$ cat src/rtl/drawing_sequencer_if.sv
// Request/status bundle between the input decoder (master) and the drawing sequencer (slave).
// Signal names match the sequencer's pin names so both sides read the same.
interface drawing_sequencer_if;
    logic       iMove;
    logic       iBtnL;
    logic       iBtnR;
    logic       iClear;
    logic       iDone;
    logic       iVsync;
    logic [2:0] oState;
    logic       oStart;
    logic       oBusy;
    logic [3:0] oPending;
    logic       oTimeout;
    logic       oFault;

    modport master (
        output iMove, iBtnL, iBtnR, iClear, iDone, iVsync,
        input  oState, oStart, oBusy, oPending, oTimeout, oFault
    );

    modport slave (
        input  iMove, iBtnL, iBtnR, iClear, iDone, iVsync,
        output oState, oStart, oBusy, oPending, oTimeout, oFault
    );
endinterface

$ cat src/rtl/drawing_sequencer.sv
// Arbitrates move/draw/erase/clear requests, buffers them while busy, and runs the
// MOVE -> WAIT -> CLEAN animation cycle with a per-state watchdog back to IDLE.
module drawing_sequencer #(
    parameter int WAIT_CYCLES    = 2,
    parameter int SYNC_MODE      = 0,
    parameter int TIMEOUT_CYCLES = 4096
) (
    input logic                iClk,
    input logic                iReset,
    drawing_sequencer_if.slave bus
);
    localparam int WAIT_W_RAW = $clog2(WAIT_CYCLES + 1);
    localparam int WAIT_W     = (WAIT_W_RAW < 1) ? 1 : WAIT_W_RAW;
    localparam int WD_W_RAW   = $clog2(TIMEOUT_CYCLES + 1);
    localparam int WD_W       = (WD_W_RAW < 1) ? 1 : WD_W_RAW;
    localparam bit WD_EN      = (TIMEOUT_CYCLES != 0);

    localparam logic [WAIT_W-1:0] WAIT_LAST = WAIT_W'(WAIT_CYCLES - 1);
    localparam logic [WD_W-1:0]   WD_LAST   = WD_W'((TIMEOUT_CYCLES == 0) ? 0 : TIMEOUT_CYCLES - 1);

    typedef enum logic [2:0] {
        ST_IDLE  = 3'd0,
        ST_MOVE  = 3'd1,
        ST_WAIT  = 3'd2,
        ST_CLEAN = 3'd3,
        ST_DRAW  = 3'd4,
        ST_ERASE = 3'd5,
        ST_CLEAR = 3'd6
    } state_e;

    state_e            state_q, state_d;
    logic [3:0]        pending_q, pending_d;
    logic [WAIT_W-1:0] wait_cnt_q, wait_cnt_d;
    logic [WD_W-1:0]   wd_cnt_q, wd_cnt_d;
    logic              vsync_q;
    logic              start_q, start_d;
    logic              timeout_q, timeout_d;
    logic              fault_q, fault_d;

    logic [3:0] live_req;
    logic [3:0] req;
    logic [3:0] grant;
    logic       done_ok;
    logic       vsync_rise;

    assign live_req   = {bus.iClear, bus.iBtnR, bus.iBtnL, bus.iMove};
    assign req        = pending_q | live_req;
    // start_q marks the first cycle of a task state, where completion is masked
    assign done_ok    = bus.iDone & ~start_q;
    assign vsync_rise = bus.iVsync & ~vsync_q;

    // Fixed priority: lowest index (move) wins
    assign grant[0] = req[0];
    generate
        for (genvar gi = 1; gi < 4; gi++) begin : g_grant
            assign grant[gi] = req[gi] & ~(|req[gi-1:0]);
        end
    endgenerate

    always_comb begin
        state_d    = state_q;
        pending_d  = pending_q | live_req;
        wait_cnt_d = '0;
        wd_cnt_d   = wd_cnt_q;
        start_d    = 1'b0;
        timeout_d  = 1'b0;
        fault_d    = fault_q;

        case (state_q)
            ST_IDLE: begin
                if (|req) begin
                    pending_d = req & ~grant;
                    if (grant[0])      state_d = ST_MOVE;
                    else if (grant[1]) state_d = ST_DRAW;
                    else if (grant[2]) state_d = ST_ERASE;
                    else               state_d = ST_CLEAR;
                end
            end
            ST_MOVE: begin
                if (done_ok) state_d = ST_WAIT;
            end
            ST_WAIT: begin
                if (SYNC_MODE != 0) begin
                    if (vsync_rise) state_d = ST_CLEAN;
                end else if (wait_cnt_q == WAIT_LAST) begin
                    state_d = ST_CLEAN;
                end else begin
                    wait_cnt_d = wait_cnt_q + 1'b1;
                end
            end
            ST_CLEAN, ST_DRAW, ST_ERASE, ST_CLEAR: begin
                if (done_ok) state_d = ST_IDLE;
            end
            default: state_d = ST_IDLE;
        endcase

        // Watchdog only fires when nothing else would move the state this cycle
        if (WD_EN && (state_q != ST_IDLE) && (state_d == state_q) && (wd_cnt_q == WD_LAST)) begin
            state_d   = ST_IDLE;
            timeout_d = 1'b1;
            fault_d   = 1'b1;
        end

        if (state_d != state_q) begin
            wd_cnt_d = '0;
        end else if (WD_EN && (state_q != ST_IDLE)) begin
            wd_cnt_d = wd_cnt_q + 1'b1;
        end

        start_d = (state_d != state_q) && (state_d != ST_IDLE) && (state_d != ST_WAIT);
    end

    always_ff @(posedge iClk) begin
        if (iReset) begin
            state_q    <= ST_IDLE;
            pending_q  <= '0;
            wait_cnt_q <= '0;
            wd_cnt_q   <= '0;
            vsync_q    <= 1'b0;
            start_q    <= 1'b0;
            timeout_q  <= 1'b0;
            fault_q    <= 1'b0;
        end else begin
            state_q    <= state_d;
            pending_q  <= pending_d;
            wait_cnt_q <= wait_cnt_d;
            wd_cnt_q   <= wd_cnt_d;
            vsync_q    <= bus.iVsync;
            start_q    <= start_d;
            timeout_q  <= timeout_d;
            fault_q    <= fault_d;
        end
    end

    assign bus.oState   = state_q;
    assign bus.oStart   = start_q;
    assign bus.oBusy    = (state_q != ST_IDLE);
    assign bus.oPending = pending_q;
    assign bus.oTimeout = timeout_q;
    assign bus.oFault   = fault_q;
endmodule
$ cat src/flat_wrapper.sv
// flat-port wrapper written by rule: the top's interface ports become plain ports
module drawing_sequencer_flat 
#(
    parameter int WAIT_CYCLES    = 2,
    parameter int SYNC_MODE      = 0,
    parameter int TIMEOUT_CYCLES = 4096
)
  (iClk, iReset, bus_iMove, bus_iBtnL, bus_iBtnR, bus_iClear, bus_iDone, bus_iVsync, bus_oState, bus_oStart, bus_oBusy, bus_oPending, bus_oTimeout, bus_oFault);
  drawing_sequencer_if bus_i ();
  input logic iClk;
  input logic iReset;
  input wire logic [$bits(bus_i.iMove)-1:0] bus_iMove;
  input wire logic [$bits(bus_i.iBtnL)-1:0] bus_iBtnL;
  input wire logic [$bits(bus_i.iBtnR)-1:0] bus_iBtnR;
  input wire logic [$bits(bus_i.iClear)-1:0] bus_iClear;
  input wire logic [$bits(bus_i.iDone)-1:0] bus_iDone;
  input wire logic [$bits(bus_i.iVsync)-1:0] bus_iVsync;
  output wire logic [$bits(bus_i.oState)-1:0] bus_oState;
  output wire logic [$bits(bus_i.oStart)-1:0] bus_oStart;
  output wire logic [$bits(bus_i.oBusy)-1:0] bus_oBusy;
  output wire logic [$bits(bus_i.oPending)-1:0] bus_oPending;
  output wire logic [$bits(bus_i.oTimeout)-1:0] bus_oTimeout;
  output wire logic [$bits(bus_i.oFault)-1:0] bus_oFault;
  assign bus_i.iMove = bus_iMove;
  assign bus_i.iBtnL = bus_iBtnL;
  assign bus_i.iBtnR = bus_iBtnR;
  assign bus_i.iClear = bus_iClear;
  assign bus_i.iDone = bus_iDone;
  assign bus_i.iVsync = bus_iVsync;
  assign bus_oState = bus_i.oState;
  assign bus_oStart = bus_i.oStart;
  assign bus_oBusy = bus_i.oBusy;
  assign bus_oPending = bus_i.oPending;
  assign bus_oTimeout = bus_i.oTimeout;
  assign bus_oFault = bus_i.oFault;
  drawing_sequencer #(.WAIT_CYCLES(WAIT_CYCLES), .SYNC_MODE(SYNC_MODE), .TIMEOUT_CYCLES(TIMEOUT_CYCLES)) u_core (.iClk(iClk), .iReset(iReset), .bus(bus_i));
endmodule
$ cat config.mk
export PLATFORM = asap7
export DESIGN_NAME = drawing_sequencer_flat
export DESIGN_NICKNAME = d
export VERILOG_FILES = /design/src/rtl/drawing_sequencer_if.sv /design/src/rtl/drawing_sequencer.sv /design/src/flat_wrapper.sv
export SDC_FILE = /design/constraint.sdc
export NUM_CORES = 1
export LEC_CHECK = 0
export BUFFER_PORTS_ARGS = -buffer_cell BUFx2_ASAP7_75t_R
export CAP_MARGIN = 25
export CORE_ASPECT_RATIO = 1.75
export CORE_MARGIN = 3
export CORE_UTILIZATION = 50
export CORNER = TC
export DETAILED_ROUTE_END_ITERATION = 12
export PLACE_DENSITY = 0.74
export SYNTH_ARGS = -nofsm -noshare
export SYNTH_HDL_FRONTEND = slang
export SYNTH_SLANG_ARGS = --single-unit
$ cat constraint.sdc
# times in ps, capacitances in fF
create_clock -name iClk -period 389 [get_ports iClk]
set_input_delay 38.9 -clock iClk [delete_from_list [all_inputs] [get_ports iClk]]
set_output_delay 38.9 -clock iClk [all_outputs]
set_load 1 [all_outputs]
==> impl_metrics.py, run 1 <==
metrics = {
    "detailed_routing": {
        "drtIter0Drc": 27,
        "wire_per_inst_um": 1.76,
        "wl_m4_um": 19,
        "antenna_left": 0,
        "vias_per_cell": 6.20,
        "drt-m2-wl_um": 131,
        "wl_m3_um": 226,
        "vias": 1394,
        "drt-total-wl_um": 395,
        "route.detailed.drc": 0,
        "drtPass1Iterations": 2,
    },
    "setup_path": {
        "startpoint_type": "flop",
        "crit_type": "reg2reg",
        "cp_slowest_cell": "DFFHQNx1",
        "cp_slowest_stage_delay_ps": 72,
        "r2r_cells": 8,
        "crit_family": "simple AND/OR/NAND/NOR gates",
        "path_cells": "BUFx3, INVx1, OR5x1, NAND2x1, OA21x2, OR4x1, AND3x2, AND5x1",
        "cp.required_ps": 426,
        "crit_buf_inv": 2,
        "path_depth": 8,
        "path_max_fanout": 13,
        "arrival_ps": 401,
        "end_kind": "flop",
        "r2r_slack_ps": 25,
    },
    "synth": {
        "ys_ff_latch": 25,
        "synthCells": 146,
        "ys_types": 35,
        "yosys-top-cells-area": "DFFHQNx1 (36%), OAI21x1 (5.2%), AND4x1 (4.6%)",
        "synth_comb_area_leader": "simple AND/OR/NAND/NOR gates",
        "synthXorXnorAreaFrac_pct": 5.56,
        "synth-compound-area-share_pct": 17.6,
        "synthArstFlopShare_pct": 0,
        "synth.avg_cell_area_um2": 0.138,
        "syn-num-nets": 154,
        "yosys.area_share.adder_pct": 0.650,
        "ys_warn_count": 1,
        "yosysSeqAreaShare_pct": 36.1,
        "syn_area_um2": 20.2,
        "synth_simple_gate_area_share_pct": 32.7,
        "synth_top_area_share_pct": 36.1,
        "synthFlopType": "DFFHQNx1",
        "yosysTopAreaCell": "DFFHQNx1",
    },
    "layout": {
        "layout-drive-gt1-share_pct": 38.2,
        "postLayoutCellArea_um2": 23.3,
        "finalNetCount": 174,
        "final_common_cell": "DFFHQNx1",
        "final_cell_mix": "DFFHQNx1 (25), BUFx2 (21), INVx1 (18)",
        "antennaDiodeCount": 0,
        "utilization_pct": 60.6,
        "areaGrowthSynthToFinish_pct": 15.6,
    },
    "placement": {
        "place_congestion": 0.495,
        "port_buffers": 17,
        "dpl.hpwl_um": 319,
        "place_area_um2": 22.8,
        "place_ws_ps": 14.2,
    },
    "grt": {
        "grt_pass1_vias": 1373,
        "grt_max_degree": 21,
        "grt_pass1_wl_um": 633,
        "grt_usage_pct": 3.08,
        "grt_overflow_total": 0,
    },
    "power_and_ir_drop": {
        "worst_ir_drop_vdd_uv": 3000,
        "leakage_nw": 18.5,
        "p_per_area_nw_per_um2": 9580,
    },
    "flow_run": {
        "cap_violations": 0,
    },
    "sta": {
        "max_freq_mhz": 2750,
        "max_slew.worst_pin.slew_ps": 143,
        "hold_viol_final": 0,
        "fin_crit_sh_pct": 93.6,
        "drv_slew": 0,
        "slew-limit-headroom_pct": 55.2,
        "layout_setup_ws_ps": 24.9,
        "rsz0062_at_grt": "no",
        "finalSetupViolCount": 0,
        "finClkSkew_ps": 4.85,
        "tns_ps": 0,
        "layout_min_cycle_time_ps": 364,
    },
    "worst_hold_path": {
        "min_path_type": "in2reg",
        "worstHoldPathCells": 3,
    },
    "floorplanning": {
        "initial_utilization_pct": 52.4,
        "core_area_um2": 38.5,
        "die-width_um": 10.8,
        "die_y_um": 14.4,
        "die_area_um2": 156,
        "io_pins": 19,
        "rows": 30,
    },
    "cts": {
        "clk_pin_slew_ps": 44,
        "clock-sinks": 25,
        "numCtsBuffers": 3,
        "ctsLongestPathBuffers": 2,
        "cts_tree": "done",
        "cts_setup_buffers": 0,
        "h-tree-depth": 1,
        "clk-insertion-delay-late_ps": 50,
        "clockRootBuffer": "BUFx2",
    },
    "outcome": {
        "status": "complete, no violations",
    },
}
per-stage QoR:
stage	std cells	power [W]	hold slack (ps)
finish	225	0.000224	10.5
global route	225	0.000231	8.53
CTS	225	0.000224	9.70
detailed placement	220	0.000184	53.9
global placement	220	0.000183	53.1
floorplan	146	0.000172	33.6
cell families (layout without fill, tap and decap cells):
| kind of cell | after synthesis | count (layout) |
|---|---|---|
| buffers and inverters | 25 | 44 |
| flip-flops | 25 | 25 |
| XOR/XNOR | 7 | 7 |
| AND/OR/NAND/NOR | 60 | 60 |
| AO/OA/AOI/OAI | 28 | 28 |
| adder cells (fa/ha/maj) | 1 | 1 |
path summary, 6_finish.rpt:
check / to / startpoint
hold reg to reg: u_core.bus.oFault$_SDFFE_PP0P_ / u_core.bus.oFault$_SDFFE_PP0P_
setup / recovery: u_core.wd_cnt_q[1]$_SDFFE_PP0P_ / u_core.bus.oState[0]$_SDFF_PP0_
hold / removal: u_core.bus.oFault$_SDFFE_PP0P_ / iReset
setup reg to reg: u_core.wd_cnt_q[1]$_SDFFE_PP0P_ / u_core.bus.oState[0]$_SDFF_PP0_
worst register-to-register path: cells and delay by family, from the launching register on:
family,cells,stage delay [ps]
buffers and inverters,2,56
AO/OA/AOI/OAI,1,26
flip-flops,1,72
AND/OR/NAND/NOR,5,197
final cells by class:
type                       count  area (um^2)
clock buffer                   4        0.423
tap                           60         1.75
inverter                      18        0.787
fill                         196         15.2
timing repair buffer          22         1.66
multi-input combinational     96         11.4
sequential                    25         7.29
sequential cells by signal, summed over array words and instances, names as in the netlist:
register and flops:
u_core.bus.oState 3, u_core.bus.oTimeout 1, u_core.bus.oStart 1, u_core.wd_cnt_q 13
u_core.bus.oFault 1, u_core.bus.oPending 4, u_core.wait_cnt_q 2
metal layers:
metal | track usage (%) | share of wire (%) | vias up
M1 | - | - | 561
M2 | 5.47 | 33 | 776
M3 | 7.15 | 57 | 40
M4 | 1.03 | 4.8 | 17
M5 | 0.985 | 4.3 | 0
M6 | 0 | 0 | 0
M7 | 0 | 0 | -
synthesized netlist by cell type (all sizes together), types with 2 or more instances:
master  count
AND3        7
OR5         2
OA21        5
DFFHQN     25
OR4         3
AND5        7
NAND2       8
OR2         4
OR3         6
OA211       5
XNOR2       2
OAI21       9
XOR2        5
AND4        9
NAND3       2
BUF         7
AND2        4
NOR2        7
INV        18
repair_timing:
action / 4_1_cts / 5_1_grt
hold buffers: 1 / 0
gates resized for setup: 0 / 1
hold endpoints to repair: 2 / 0
endpoints found under the setup margin: 0 / 3
report_power, final:
| part | total, W | internal [W] | switching, W |
|---|---|---|---|
| clock | 0.0000421 | 0.0000188 | 0.0000233 |
| combinational | 0.0000909 | 0.0000388 | 0.0000521 |
| sequential | 0.0000906 | 0.0000854 | 0.00000521 |
| total | 0.000224 | 0.000143 | 0.0000806 |
(Power assumes the default switching activity.)
==> run 2, diff against run 1 <==
Settings changed: CORE_ASPECT_RATIO 1.75 to default, SLEW_MARGIN from default to 20.
==> run 2 against run 1 <==
Clock-buffer cell count unchanged; sequential cell count did not move; critical endpoint unchanged; sequential share of layout area increased by 0.24 points; non-clock buffer count did not move; largest power group is now sequential cells; final cell count decreased by 7.1%.
==> impl_metrics.py, run 2 (same netlist as run 1, synthesis figures left out) <==
metrics = {
    "cts": {
        "h-tree-depth": 1,
        "cts_setup_buffers": 0,
        "clock-sinks": 25,
        "cts_tree": "done",
        "clockRootBuffer": "BUFx2",
        "ctsLongestPathBuffers": 2,
        "clk_pin_slew_ps": 49,
        "clk-insertion-delay-late_ps": 54,
        "numCtsBuffers": 3,
    },
    "power_and_ir_drop": {
        "p_switching_w": 0.0000819,
        "p_clk_share_pct": 24.5,
        "leakage_nw": 19.1,
        "worst_ir_drop_vdd_uv": 3030,
        "p_per_area_nw_per_um2": 10400,
        "power_frac_comb_pct": 37.7,
        "power.internal_w": 0.000158,
        "swShare_pct": 34.1,
        "p_seq_share_pct": 37.8,
    },
    "sta": {
        "drv_slew": 0,
        "max_slew.worst_pin.slew_ps": 139,
        "slew-limit-headroom_pct": 56.5,
        "hold_viol_final": 0,
        "max_freq_mhz": 2760,
        "finalSetupViolCount": 0,
        "fin_crit_sh_pct": 93.3,
        "finClkSkew_ps": 7.19,
        "layout_min_cycle_time_ps": 363,
        "tns_ps": 0,
        "rsz0062_at_grt": "no",
    },
    "layout": {
        "antennaDiodeCount": 0,
        "top_register": "u_core.wd_cnt_q",
        "finalNetCount": 174,
        "final_cell_mix": "DFFHQNx1 (25), BUFx2 (21), INVx1 (18)",
        "layout-drive-gt1-share_pct": 38.2,
        "final_common_cell": "DFFHQNx1",
        "largest_register_ffs": 13,
        "finalNonFillerCells": 209,
        "areaGrowthSynthToFinish_pct": 14.7,
    },
    "setup_path": {
        "path_max_fanout": 13,
        "arrival_ps": 405,
        "end_kind": "flop",
        "cp.required_ps": 431,
        "crit_type": "reg2reg",
        "startpoint_type": "flop",
    },
    "floorplanning": {
        "core_area_um2": 37.5,
        "initial_utilization_pct": 53.8,
        "die_y_um": 12.4,
        "rows": 22,
        "io_pins": 19,
        "die-width_um": 12.4,
        "die_area_um2": 153,
    },
    "detailed_routing": {
        "wire_per_inst_um": 1.79,
        "drt-m2-wl_um": 132,
        "drt-total-wl_um": 374,
        "wl_m3_um": 181,
        "route.detailed.drc": 0,
        "drtPass1Iterations": 2,
        "drtIter0Drc": 23,
        "vias": 1394,
        "wl_m4_um": 46,
        "vias_per_cell": 6.67,
        "antenna_left": 0,
    },
    "flow_run": {
        "cap_violations": 0,
    },
    "placement": {
        "port_buffers": 17,
        "place_congestion": 0.501,
        "dpl.hpwl_um": 291,
        "placed_cells": 204,
    },
    "grt": {
        "grt_pass1_wl_um": 610,
        "grt_pass1_vias": 1348,
        "grt_overflow_total": 0,
        "grt_usage_pct": 3.03,
        "grt_max_degree": 21,
    },
    "worst_hold_path": {
        "min_path_type": "in2reg",
    },
    "outcome": {
        "status": "complete, no violations",
    },
}
## run 2: cell count changes in the layout (fill, tap and decap cells not counted)
cell / change
BUFx10: -1
BUFx24: +1
BUFx3: -1
BUFx6f: +1
## run 2: power by group through the flow
stage	combinational (W)	sequential, W	clock, W
after floorplan	0.0000787	0.0000934	0
after global placement	0.0000891	0.0000943	0
after detailed placement	0.0000896	0.0000946	0
after CTS	0.0000901	0.0000909	0.0000591
after global routing	0.0000950	0.0000914	0.0000614
final	0.0000905	0.0000908	0.0000587
## run 2: timing repair
| item | CTS | global route |
|---|---|---|
| endpoints found under the hold margin | 2 | 0 |
| hold buffers | 1 | 0 |
| resized for setup | 0 | 1 |
| setup endpoints to repair | 0 | 3 |
## run 2: worst max-delay path: stages (launching register included)
cell,delay [ps]
DFFHQNx1,81
AND3x1,39
AND3x2,40
AND5x2,48
NOR3x2,23
NOR2x1,20
AND3x2,51
AND5x1,46
## run 2: final cells by class
| class | instances | area (um^2) |
|---|---|---|
| Fill cell | 201 | 14.4 |
| Multi-Input combinational cell | 96 | 11.4 |
| Sequential cell | 25 | 7.29 |
| Timing Repair Buffer | 22 | 1.72 |
| Tap cell | 44 | 1.28 |
| Inverter | 18 | 0.787 |
| Clock buffer | 4 | 0.656 |
## run 2: path summary, 6_finish.rpt
check                                  startpoint                               to  slack, ps  cells after the start
setup / recovery  u_core.bus.oState[2]$_SDFF_PP0_  u_core.wd_cnt_q[1]$_SDFFE_PP0P_         26                      7
hold / removal                             iReset   u_core.bus.oFault$_SDFFE_PP0P_         12                      3
setup reg to reg  u_core.bus.oState[2]$_SDFF_PP0_  u_core.wd_cnt_q[1]$_SDFFE_PP0P_         26                      7
hold reg to reg    u_core.bus.oFault$_SDFFE_PP0P_   u_core.bus.oFault$_SDFFE_PP0P_         52                      1
## run 2: stage by stage
step	instance area [um^2]	util (%)	total power (W)	hold slack [ps]	setup WS [ps]
finish	23.2	61.7	0.000240	11.6	26.2
detailed placement	22.4	59.7	0.000184	53.6	12.2
floorplan	20.2	-	0.000172	33.6	30.1
global route	23.2	61.7	0.000248	9.03	15.9
global placement	22.4	59.7	0.000183	53.0	15.5
CTS	23.1	61.7	0.000240	10.1	9.56
## run 2: metal layers
metal | GRT usage [%] | vias to the layer above | share of wire (%)
M5 | 1.02 | 0 | 3.7
M4 | 1.92 | 12 | 12
M3 | 6.05 | 67 | 48
M7 | 0 | - | 0
M1 | - | 561 | -
M2 | 5.79 | 754 | 35
M6 | 0 | 0 | 0
